**config.mk**
```make
export PLATFORM = ihp-sg13g2
export DESIGN_NAME = bramfifo_wrarb
export DESIGN_NICKNAME = d
export VERILOG_FILES = /design/src/rtl/bramfifo_wrarb.sv
export SDC_FILE = /design/constraint.sdc
export NUM_CORES = 1
export LEC_CHECK = 0
export ABC_CLOCK_PERIOD_IN_PS = 4300
export BUFFER_PORTS_ARGS = -buffer_cell sg13g2_buf_2
export CORE_ASPECT_RATIO = 1.1
export CORE_MARGIN = 20
export CORE_UTILIZATION = 44
export DETAILED_ROUTE_END_ITERATION = 8
export GPL_TIMING_DRIVEN = 1
export MAX_ROUTING_LAYER = Metal4
export PLACE_DENSITY = 0.74
export SYNTH_ARGS = -nofsm -noshare
export SYNTH_HDL_FRONTEND = slang
export SYNTH_SLANG_ARGS = --single-unit
export TNS_END_PERCENT = 1
```
**constraint.sdc**
```tcl
create_clock -name clk -period 4.3 [get_ports clk]
set_input_delay 0.86 -clock clk [delete_from_list [all_inputs] [get_ports clk]]
set_output_delay 0.86 -clock clk [all_outputs]
set_load 0.005 [all_outputs]
```
**src/rtl/bramfifo_wrarb.sv**
```systemverilog
// bramfifo_wrarb
//   Round-robin write arbiter that lets REQ_ producers share the single write
//   port of a bramfifo. A producer that wins arbitration keeps the port for up
//   to BURST_ beats, or until it flags the last beat of its packet. Accepted
//   beats are registered and then presented on the FIFO we/din pins.
//
// Ports
//   clk        rising-edge clock
//   rst_       asynchronous reset, active low
//   req_valid  per-requester beat available
//   req_last   per-requester beat ends its packet
//   req_data   per-requester beat, requester i in bits [i*DATA_ +: DATA_]
//   req_ready  per-requester beat accepted this cycle (at most one bit high)
//   grant      one-hot current winner/owner, zero when nobody is granted
//   fifo_fill  FIFO fill level
//   fifo_we    FIFO write enable (registered)
//   fifo_din   FIFO write data (registered, holds when no write)
module bramfifo_wrarb #(
  parameter int DATA_  = 8,
  parameter int ADDR_  = 8,
  parameter int REQ_   = 4,
  parameter int BURST_ = 4
) (
  input  logic                    clk,
  input  logic                    rst_,
  input  logic [REQ_-1:0]         req_valid,
  input  logic [REQ_-1:0]         req_last,
  input  logic [REQ_*DATA_-1:0]   req_data,
  output logic [REQ_-1:0]         req_ready,
  output logic [REQ_-1:0]         grant,
  input  logic [ADDR_:0]          fifo_fill,
  output logic                    fifo_we,
  output logic [DATA_-1:0]        fifo_din
);

  localparam int PW = (REQ_ > 1) ? $clog2(REQ_) : 1;
  localparam int CW = $clog2(BURST_ + 1);
  localparam logic [ADDR_+1:0] DEPTH = (ADDR_ + 2)'(1) << ADDR_;

  typedef enum logic {IDLE, LOCK} state_t;

  state_t          state, state_n;
  logic [PW-1:0]   ptr, ptr_n;
  logic [PW-1:0]   owner, owner_n;
  logic [CW-1:0]   cnt, cnt_n;

  logic [ADDR_+1:0] fill_sum;
  logic             space;
  logic [PW-1:0]    win;
  logic             found;
  logic [PW-1:0]    sel;
  logic             have;
  logic             sel_valid;
  logic             sel_last;
  logic [DATA_-1:0] sel_data;
  logic             accept;

  function automatic logic [PW-1:0] inc_mod(input logic [PW-1:0] v);
    if (int'(v) == REQ_ - 1) return '0;
    return v + 1'b1;
  endfunction

  // The write registered last cycle may not be reflected in fifo_fill yet, so
  // count it as occupied. A concurrent read is deliberately not credited.
  assign fill_sum = {1'b0, fifo_fill} + {{(ADDR_ + 1){1'b0}}, fifo_we};
  assign space    = fill_sum < DEPTH;

  // Rotating priority scan starting at ptr.
  always_comb begin
    win   = '0;
    found = 1'b0;
    for (int k = 0; k < REQ_; k++) begin
      int idx;
      idx = int'(ptr) + k;
      if (idx >= REQ_) idx = idx - REQ_;
      if (!found && req_valid[PW'(idx)]) begin
        found = 1'b1;
        win   = PW'(idx);
      end
    end
  end

  // In LOCK the owner stays granted even when its valid drops, so the release
  // decision below can see it.
  always_comb begin
    sel       = (state == LOCK) ? owner : win;
    have      = (state == LOCK) ? 1'b1 : found;
    sel_valid = 1'b0;
    sel_last  = 1'b0;
    sel_data  = '0;
    for (int k = 0; k < REQ_; k++) begin
      if (PW'(k) == sel) begin
        sel_valid = req_valid[k];
        sel_last  = req_last[k];
        sel_data  = req_data[k*DATA_ +: DATA_];
      end
    end
  end

  // Outputs are gated by rst_ so they drop immediately on reset assertion.
  assign accept = rst_ && have && sel_valid && space;

  always_comb begin
    grant     = '0;
    req_ready = '0;
    for (int k = 0; k < REQ_; k++) begin
      grant[k]     = rst_ && have && (PW'(k) == sel);
      req_ready[k] = accept && (PW'(k) == sel);
    end
  end

  always_comb begin
    state_n = state;
    ptr_n   = ptr;
    owner_n = owner;
    cnt_n   = cnt;
    case (state)
      IDLE: begin
        if (accept) begin
          if (sel_last || BURST_ == 1) begin
            ptr_n = inc_mod(win);
          end else begin
            state_n = LOCK;
            owner_n = win;
            cnt_n   = CW'(1);
          end
        end
      end
      LOCK: begin
        if (!sel_valid) begin
          state_n = IDLE;
          ptr_n   = inc_mod(owner);
          cnt_n   = '0;
        end else if (accept) begin
          if (sel_last || (int'(cnt) + 1 == BURST_)) begin
            state_n = IDLE;
            ptr_n   = inc_mod(owner);
            cnt_n   = '0;
          end else begin
            cnt_n = cnt + 1'b1;
          end
        end
      end
      default: state_n = IDLE;
    endcase
  end

  always_ff @(posedge clk or negedge rst_) begin
    if (!rst_) begin
      state <= IDLE;
      ptr   <= '0;
      owner <= '0;
      cnt   <= '0;
    end else begin
      state <= state_n;
      ptr   <= ptr_n;
      owner <= owner_n;
      cnt   <= cnt_n;
    end
  end

  // Write stage: handshake at edge k lands on the FIFO pins after edge k.
  always_ff @(posedge clk or negedge rst_) begin
    if (!rst_) begin
      fifo_we  <= 1'b0;
      fifo_din <= '0;
    end else begin
      fifo_we <= accept;
      if (accept) fifo_din <= sel_data;
    end
  end

endmodule

```
==> out/qor.yml, run 1 <==
outcome: "finished clean"
grt_overflow_total: 0
vdd_drop_max_uv: 2767
rsz0062_at_grt: "no"
drv_slew: 0
cp_top_family: "simple AND/OR/NAND/NOR gates"
hold_buffers: 0
drt_iter0_markers: 128
wl_per_cell_um: 31.15
n_tap_cell: 0
crit_fanout: 8
synth_comb_area_leader: "multiplexers"
cts_root_buf: "buf_4"
nets: 269
dpl-instance-area_sq_um: 3028
path_clk_slew_ns: 0.04
max-cap-violations: 0
period_share_pct: 67.86
utilization_pct: 61.51
clkSinkCount: 17
antenna_found_initial: 0
htree_num_levels: 2
detailed_place_hpwl_mm: 5.613
wl_mm: 6.821
worst-path-buf-inv: 3
synth_cells: 142
finalClockSkew_ns: 0.003627
drv_fanout: 0
cts_buffers: 5
cts.repair.resized: 0
setup_tns_ns: 0
cts_setup_buffers: 0
route.detailed.drc: 0
synth_mux_area_share_pct: 23.59
hold_viol: 0
io_pins: 68
vias_per_cell: 6.831
synth_top_area_cell: "dfrbpq_1"
hp-class: "flip-flop to flip-flop"
yosysSeqAreaShare_pct: 34.05
fmax_ghz: 0.3427
place_congestion: 0.7524
synth_fp_nets: 193
dp.cells: 211
grt_max_degree: 9
relSlewSlack_pct: 79.33
drive_above_1_share_pct: 35.62
core_area_sq_um: 5068
insertedDiodeCount: 0
via_count: 1496
die_w_um: 111.1
synth-simple-area-share_pct: 21.51
cp_data_required_time_ns: 3.44
worstSetupEndpointType: "output pin"
ys_warn_count: 1
ant_nets: 0
fin_cells: 219
grt_util_all_layers_pct: 9.829
cp.arrival_ns: 2.06
numPortBuffers: 67
worst_hold_slack_ns: 0.2711
clk_latency_ns: 0.19
grt_pass1_wl_mm: 10.07
critical_path.max_stage_delay_ns: 0.28
layout_common_cells: "buf_2 (67), dfrbpq_1 (17), mux2_1 (15), o21ai_1 (11), inv_1 (11)"
layout_commonest_cell: "buf_2"
critPathLaunchType: "input port"
synth_top_area_share_pct: 34.05
die_area_sq_um: 13130
synth_area_leaders: "dfrbpq_1 (34%), mux4_1 (12%), mux2_1 (11%)"
criticalPathCategory: "input port to output pin"
crit_top_cell: "buf_2"
finalSetupViolations: 0
slowest_stage: "o21ai_1"
p_per_area_nw_per_um2: 276.6
synth_flop_cell: "dfrbpq_1"
num_rows: 19
dr.pass1.iters: 4
area_delta_synth_final_pct: 27.45
finalInstanceArea_sq_um: 3117
cp_cell_sequence: "buf_2, or4_1, o21ai_1, or3_1, buf_1, nor4_1, buf_2"
max_slew.worst_pin.slew_ns: 0.5184
synthXorXnorAreaFrac_pct: 0.5935
synth_area_sq_um: 2446
yosysUniqueCellTypes: 32
avgSynthCellArea_sq_um: 17.22
p_leak_nw: 143.4
post-route-min-period_ns: 2.918
die_y_um: 118.2
cts_tree: "done"
grt_pass1_vias: 1478
ys_ff_latch: 17
start_util_pct: 48.26
synth_compound_area_share_pct: 15.06
clk_path_buf_depth: 2
==> path summary, 6_finish.rpt <==
path                                           endpoint                from  cells past startpoint  slack (ns)
worst min register to register       cnt[2]$_DFFE_PN0P_  cnt[2]$_DFFE_PN0P_                      2        0.27
worst max-delay path                       req_ready[0]        req_valid[1]                      7        1.38
min in group asynchronous       fifo_din[3]$_DFFE_PN0P_                rst_                      1        0.87
worst min-delay path                 cnt[2]$_DFFE_PN0P_  cnt[2]$_DFFE_PN0P_                      2        0.27
worst max register to register  fifo_din[5]$_DFFE_PN0P_  ptr[1]$_DFFE_PN0P_                      9        2.33
max in group asynchronous            cnt[2]$_DFFE_PN0P_                rst_                      3        2.87
==> kinds of logic after synthesis <==
| kind of cell | Yosys count |
|---|---|
| AOI/OAI and AO/OA | 34 |
| buffers and inverters | 14 |
| DFF | 17 |
| xor gates and xnor gates | 1 |
| and+or+nand+nor | 53 |
| muxes | 23 |
==> through the flow <==
| stage | total power [mW] | worst slack [ns] |
|---|---|---|
| after global placement | 0.7622 | 1.438 |
| after detailed placement | 0.7715 | 1.403 |
| after floorplan | 0.6600 | 1.838 |
| after CTS | 0.8616 | 1.398 |
| after global routing | 0.9096 | 1.303 |
| final | 0.8623 | 1.382 |
==> tightest hold or removal path, delay by kind of cell (launching register included) <==
kind | cells | cell delay [ns]
AO/OA/AOI/OAI | 1 | 0.03
flip-flops | 1 | 0.18
buffers and inverters | 1 | 0.03
==> layer usage <==
layer,part of all wire (%),vias to the layer above,GRT usage [%],routed length (um)
Metal5,0,-,-,0
Metal4,5.2,0,0.2559,355
Metal3,49,88,11.90,3310
Metal2,46,694,16.64,3155
Metal1,-,714,-,-
==> cell type report <==
| cell class | instances | area (sq um) |
|---|---|---|
| clock inverter | 3 | 16.33 |
| inverter | 8 | 43.55 |
| clock buffer | 5 | 72.58 |
| sequential | 17 | 832.8 |
| fill | 260 | 1950 |
| timing repair buffer | 75 | 665.9 |
| multi-input combinational | 111 | 1486 |
==> registers in the layout, summed over array words and instances (netlist names) <==
name / flops
cnt: 3
fifo_din: 8
fifo_we: 1
owner: 2
ptr: 2
state: 1
==> where the power goes <==
part           switching (mW)  total (mW)  internal, mW
Clock                  0.0413      0.0863        0.0448
Sequential             0.0404       0.350         0.310
Combinational           0.198       0.426         0.228
==> Yosys cell counts (all sizes together), types with 4 or more instances <==
| cell | count |
|---|---|
| dfrbpq | 17 |
| mux2 | 15 |
| o21ai | 11 |
| a21oi | 10 |
| nor3 | 10 |
| nand2 | 9 |
| inv | 8 |
| mux4 | 8 |
| a21o | 7 |
| nor2 | 7 |
| buf | 6 |
| nor4 | 6 |
| a221oi | 5 |
| nor2b | 4 |
No activity file was read; power rests on OpenSTA's default activity.
==> run 2, diff against run 1 <==
Settings changed: ABC_AREA from default to 1, ABC_CLOCK_PERIOD_IN_PS 4300 to 2900, PLACE_DENSITY 0.74 to 0.73.
Clock period 4.3 ns to 2.9 ns, I/O delays scaled along.
==> out/qor.yml, run 2 <==
outcome: "finished clean"
setup_tns_ns: 0
avgSynthCellArea_sq_um: 12.66
drt_iter0_markers: 55
ys_ff_latch: 17
detailed_place_hpwl_mm: 5.401
wl_per_cell_um: 22.60
drv_slew: 0
max_slew.worst_pin.slew_ns: 0.2485
dr_wl_metal3_mm: 2.749
drive_above_1_share_pct: 38.08
post-route-min-period_ns: 2.570
synth_most_common_cell: "nand2_1"
hp-class: "flip-flop to flip-flop"
grt_overflow_total: 0
cp_data_required_time_ns: 2.32
max-cap-violations: 0
synth_fp_nets: 252
grt_pass1_wl_mm: 9.878
total_power_mw: 1.542
largest_reg_flops: 8
grt_max_degree: 9
clkSinkCount: 17
n_tap_cell: 0
rrSetupSlack_ns: 0.82
cts.repair.resized: 0
worst_hold_slack_ns: 0.2716
die_y_um: 119.7
rsz0062_at_grt: "no"
vdd_drop_max_uv: 6366
period_share_pct: 88.62
via_count: 1587
routed.top_layer: "Metal4"
finalSetupViolations: 0
grt_util_all_layers_pct: 9.181
p_leak_nw: 156.4
synth_cells: 201
cts_tree: "done"
layout_commonest_cell: "buf_2"
route.detailed.drc: 0
wl_mm: 6.351
cts_setup_buffers: 0
hold_viol: 0
die_area_sq_um: 13470
clk_path_buf_depth: 2
fin_cells: 281
ant_nets: 0
insertedDiodeCount: 0
ys_warn_count: 1
die_w_um: 112.5
num_rows: 20
cp.arrival_ns: 1.99
yosys-top-cells-count: "nand2_1 (42), nor2_1 (22), nand2_2 (18), a22oi_1 (17), dfrbpq_1 (17)"
crit_fanout: 8
numPortBuffers: 67
fillers: 317
io_pins: 68
relSlewSlack_pct: 90.09
nets: 331
fmax_ghz: 0.3891
yosysUniqueCellTypes: 29
critPathLaunchType: "flip-flop"
synth_area_leaders: "dfrbpq_1 (33%), nand2_1 (12%), nand2_2 (7.7%)"
antenna_found_initial: 0
htree_num_levels: 2
cts_buffers: 5
synth_top_area_cell: "dfrbpq_1"
yosysSeqAreaShare_pct: 32.75
worstSetupEndpointType: "output pin"
synth_area_sq_um: 2544
largest_register: "fifo_din"
dr.pass1.iters: 4
area_delta_synth_final_pct: 26.60
layout_common_cells: "buf_2 (68), nand2_1 (42), nor2_1 (22), nand2_2 (18), inv_1 (18)"
drv_fanout: 0
largestRegisters: "fifo_din: 8 flops, cnt: 3 flops"
clk_latency_ns: 0.19
finalClockSkew_ns: 0.008112
path_clk_slew_ns: 0.04
hold_buffers: 0
synth_top_area_share_pct: 32.75
start_util_pct: 46.73
vias_per_cell: 5.648
wl_metal2_mm: 3.445
grt_pass1_vias: 1626
synth_flop_cell: "dfrbpq_1"
p_per_area_nw_per_um2: 478.9
cts_root_buf: "buf_4"
core_area_sq_um: 5443
dr_wl_metal4_um: 156
dp.cells: 273
criticalPathCategory: "flip-flop to output pin"
place_congestion: 0.6638
-- run 2: kinds of logic after synthesis --
| family | synth area share (%) |
|---|---|
| buffers and inverters | 8.347 |
| flip-flops | 32.75 |
| XOR/XNOR | 1.142 |
| AND/OR/NAND/NOR | 40.38 |
| AO/OA/AOI/OAI | 17.38 |
-- run 2: path summary, 6_finish.rpt --
kind	end	cells after the start	startpoint
max in group asynchronous	owner[1]$_DFFE_PN0P_	2	rst_
hold reg to reg	cnt[2]$_DFFE_PN0P_	2	cnt[2]$_DFFE_PN0P_
setup / recovery	req_ready[3]	17	ptr[0]$_DFFE_PN0P_
hold / removal	cnt[2]$_DFFE_PN0P_	2	cnt[2]$_DFFE_PN0P_
min in group asynchronous	fifo_din[5]$_DFFE_PN0P_	1	rst_
setup reg to reg	fifo_din[1]$_DFFE_PN0P_	18	ptr[0]$_DFFE_PN0P_
-- run 2: layout make-up --
type	instances	area (sq um)	area share, %
multi-input cells	161	1499	46.54
flip-flops and latches	17	832.8	25.86
repair buffers	77	682.2	21.18
inverters	18	117.9	3.662
clock buffers	5	72.58	2.254
clock inverters	3	16.33	0.5070
-- run 2: critical path, stage by stage, from the launching register on --
cell and delay (ns):
dfrbpq_1 0.20, buf_1 0.24, nand2_1 0.15, a21oi_2 0.12
nor2_1 0.05, nor2_1 0.06, nand2_1 0.10, nor2_2 0.08
nand2_1 0.07, nand2_2 0.07, nand2_2 0.10, nor2b_1 0.09
nor2_2 0.05, nand2_2 0.05, nand2b_2 0.09, buf_2 0.13
nor2_1 0.07, buf_2 0.09
-- run 2: metal layers --
metal / global-route usage, % / vias to the layer above
Metal1: - / 844
Metal2: 16.96 / 712
Metal3: 10.23 / 31
Metal4: 0 / 0
Metal5: - / -
-- run 2: through the flow --
stage	area (sq um)	utilization [%]	setup WS (ns)
final	3221	59.17	0.3299
after global routing	3221	59.17	0.05477
after CTS	3221	59.17	0.3270
after detailed placement	3132	57.53	0.3621
after global placement	3132	57.53	0.3888
after floorplan	2544	-	0.6944
-- run 2: report_power, final --
group          switching, mW  internal [mW]
Sequential            0.0364          0.457
Combinational          0.581          0.342
Clock                 0.0582         0.0664
==> run 3, diff against run 2 <==
Settings changed: ABC_CLOCK_PERIOD_IN_PS 2900 to 3050.
Clock period 2.9 ns to 3.05 ns, I/O delays scaled along.
==> out/qor.yml, run 3 (synthesis results as in run 2) <==
numPortBuffers: 67
finalSetupViolations: 0
area_delta_synth_final_pct: 26.53
metal2_usage_pct: 17.28
wl_per_cell_um: 22.74
cts_root_buf: "buf_4"
layout_common_cells: "buf_2 (67), nand2_1 (42), nor2_1 (22), nand2_2 (18), inv_1 (18)"
outcome: "finished clean"
clkSinkCount: 17
slowest_stage: "buf_1"
cts_setup_buffers: 0
use_metal4_pct: 0
cts.repair.resized: 0
p_leak_nw: 153.2
via_count: 1555
htree_num_levels: 2
clk_path_buf_depth: 2
detailed_place_hpwl_mm: 5.564
crit_fanout: 8
critPathLaunchType: "flip-flop"
core_area_sq_um: 5443
wl_mm: 6.390
fmax_ghz: 0.3690
setup_tns_ns: 0
start_util_pct: 46.73
criticalPathCategory: "flip-flop to output pin"
largest_register: "fifo_din"
max_slew.worst_pin.slew_ns: 0.2614
power.switching_mw: 0.6383
reg2regPathDepth: 18
place_congestion: 0.6603
largestRegisters: "fifo_din: 8 flops, cnt: 3 flops"
rr_startpoint: "ptr[0]$_DFFE_PN0P_"
clkPwrFrac_pct: 8.0
grt_util_all_layers_pct: 9.224
drv_slew: 0
finalClockSkew_ns: 0.001348
seq_power_share_pct: 32.2
die_area_sq_um: 13470
vdd_drop_max_uv: 4026
hold_buffers: 0
endpoint: "req_ready[1]"
dr.pass1.iters: 4
cp_cell_sequence: "buf_1, xnor2_1, nor2_1, nor2_2, nand2_2, nand2_1, nand3_1, nand2_2, buf_1, nand3_1, inv_1, nor2_1, nand2_2, nand2b_2, buf_1, nor2_1, buf_2"
drt_iter0_markers: 82
rrSetupSlack_ns: 0.87
cts_buffers: 5
antenna_found_initial: 0
layout_commonest_cell: "buf_2"
cp.arrival_ns: 2.10
insertedDiodeCount: 0
io_pins: 68
p_sw_share_pct: 43.69
n_tap_cell: 0
hp-class: "flip-flop to flip-flop"
worst-path-buf-inv: 5
p_int_mw: 0.8226
worstSetupEndpointType: "output pin"
num_rows: 20
cp_data_required_time_ns: 2.44
drive_above_1_share_pct: 37.72
hold_viol: 0
clk_latency_ns: 0.18
largest_reg_flops: 8
utilization_pct: 59.13
p_per_area_nw_per_um2: 453.9
die_w_um: 112.5
max-cap-violations: 0
grt_pass1_wl_mm: 9.914
vias_per_cell: 5.534
crit_cells: 17
nets: 331
rsz0062_at_grt: "no"
hold_depth: 2
worst_hold_slack_ns: 0.2769
gr-max-usage-layer: "Metal2"
die_y_um: 119.7
period_share_pct: 88.84
drv_fanout: 0
post-route-min-period_ns: 2.710
route.detailed.drc: 0
path_clk_slew_ns: 0.04
cp_top_family: "simple AND/OR/NAND/NOR gates"
grt_pass1_vias: 1626
grt_overflow_total: 0
r2r_end: "fifo_din[7]$_DFFE_PN0P_"
relSlewSlack_pct: 89.58
critical_path.max_stage_delay_ns: 0.25
ant_nets: 0
total_power_mw: 1.461
worstSetupStartpoint: "ptr[0]$_DFFE_PN0P_"
grtUsagemetal3_pct: 10.09
cts_tree: "done"
combPwrFrac_pct: 59.8
grt_max_degree: 9
==> run 3: cell types whose count changed in the layout (fill, tap and decap cells not counted) <==
cell,delta
buf_1,+1
buf_2,-1
==> run 3: metrics by stage <==
step	instances	worst slack, ns	area, sq um
after floorplan	201	0.7844	2544
after global placement	273	0.4028	3130
after detailed placement	273	0.3655	3130
after CTS	281	0.3530	3219
after global routing	281	0.1157	3219
final	281	0.3403	3219
==> run 3: layout make-up <==
type	instances	area (sq um)
clock buffer	5	72.58
fill	333	2224
multi-input combinational	161	1499
inverter	18	117.9
timing repair buffer	77	680.4
clock inverter	3	16.33
sequential	17	832.8
==> run 3: layer usage <==
metal,vias to the layer above,wire length (um)
Metal1,843,-
Metal2,700,3508
Metal3,12,2744
Metal4,0,137
Metal5,-,0
==> run 3: worst min path at each step <==
stage                  startpoint            endpoint  slack, ns
2_1_floorplan  cnt[2]$_DFFE_PN0P_  cnt[2]$_DFFE_PN0P_       0.25
3_3_place_gp   cnt[2]$_DFFE_PN0P_  cnt[2]$_DFFE_PN0P_       0.26
3_5_place_dp   cnt[2]$_DFFE_PN0P_  cnt[2]$_DFFE_PN0P_       0.27
4_1_cts        cnt[2]$_DFFE_PN0P_  cnt[2]$_DFFE_PN0P_       0.28
5_1_grt        cnt[2]$_DFFE_PN0P_  cnt[2]$_DFFE_PN0P_       0.31
6_report       cnt[2]$_DFFE_PN0P_  cnt[2]$_DFFE_PN0P_       0.28
==> run 3: worst register-to-register path, delay by kind of cell (launching register included) <==
kind / cells / stage delay, ns
DFF: 1 / 0.21
AOI/OAI and AO/OA: 2 / 0.18
xor gates and xnor gates: 1 / 0.20
buffers and inverters: 5 / 0.72
and+or+nand+nor: 10 / 0.76
==> run 3: power by group through the flow <==
stage	logic [mW]	clock network (mW)	registers, mW
floorplan	0.666	0	0.470
finish	0.873	0.117	0.471
detailed placement	0.867	0	0.476
CTS	0.872	0.121	0.471
global route	0.969	0.132	0.480
global placement	0.873	0	0.473
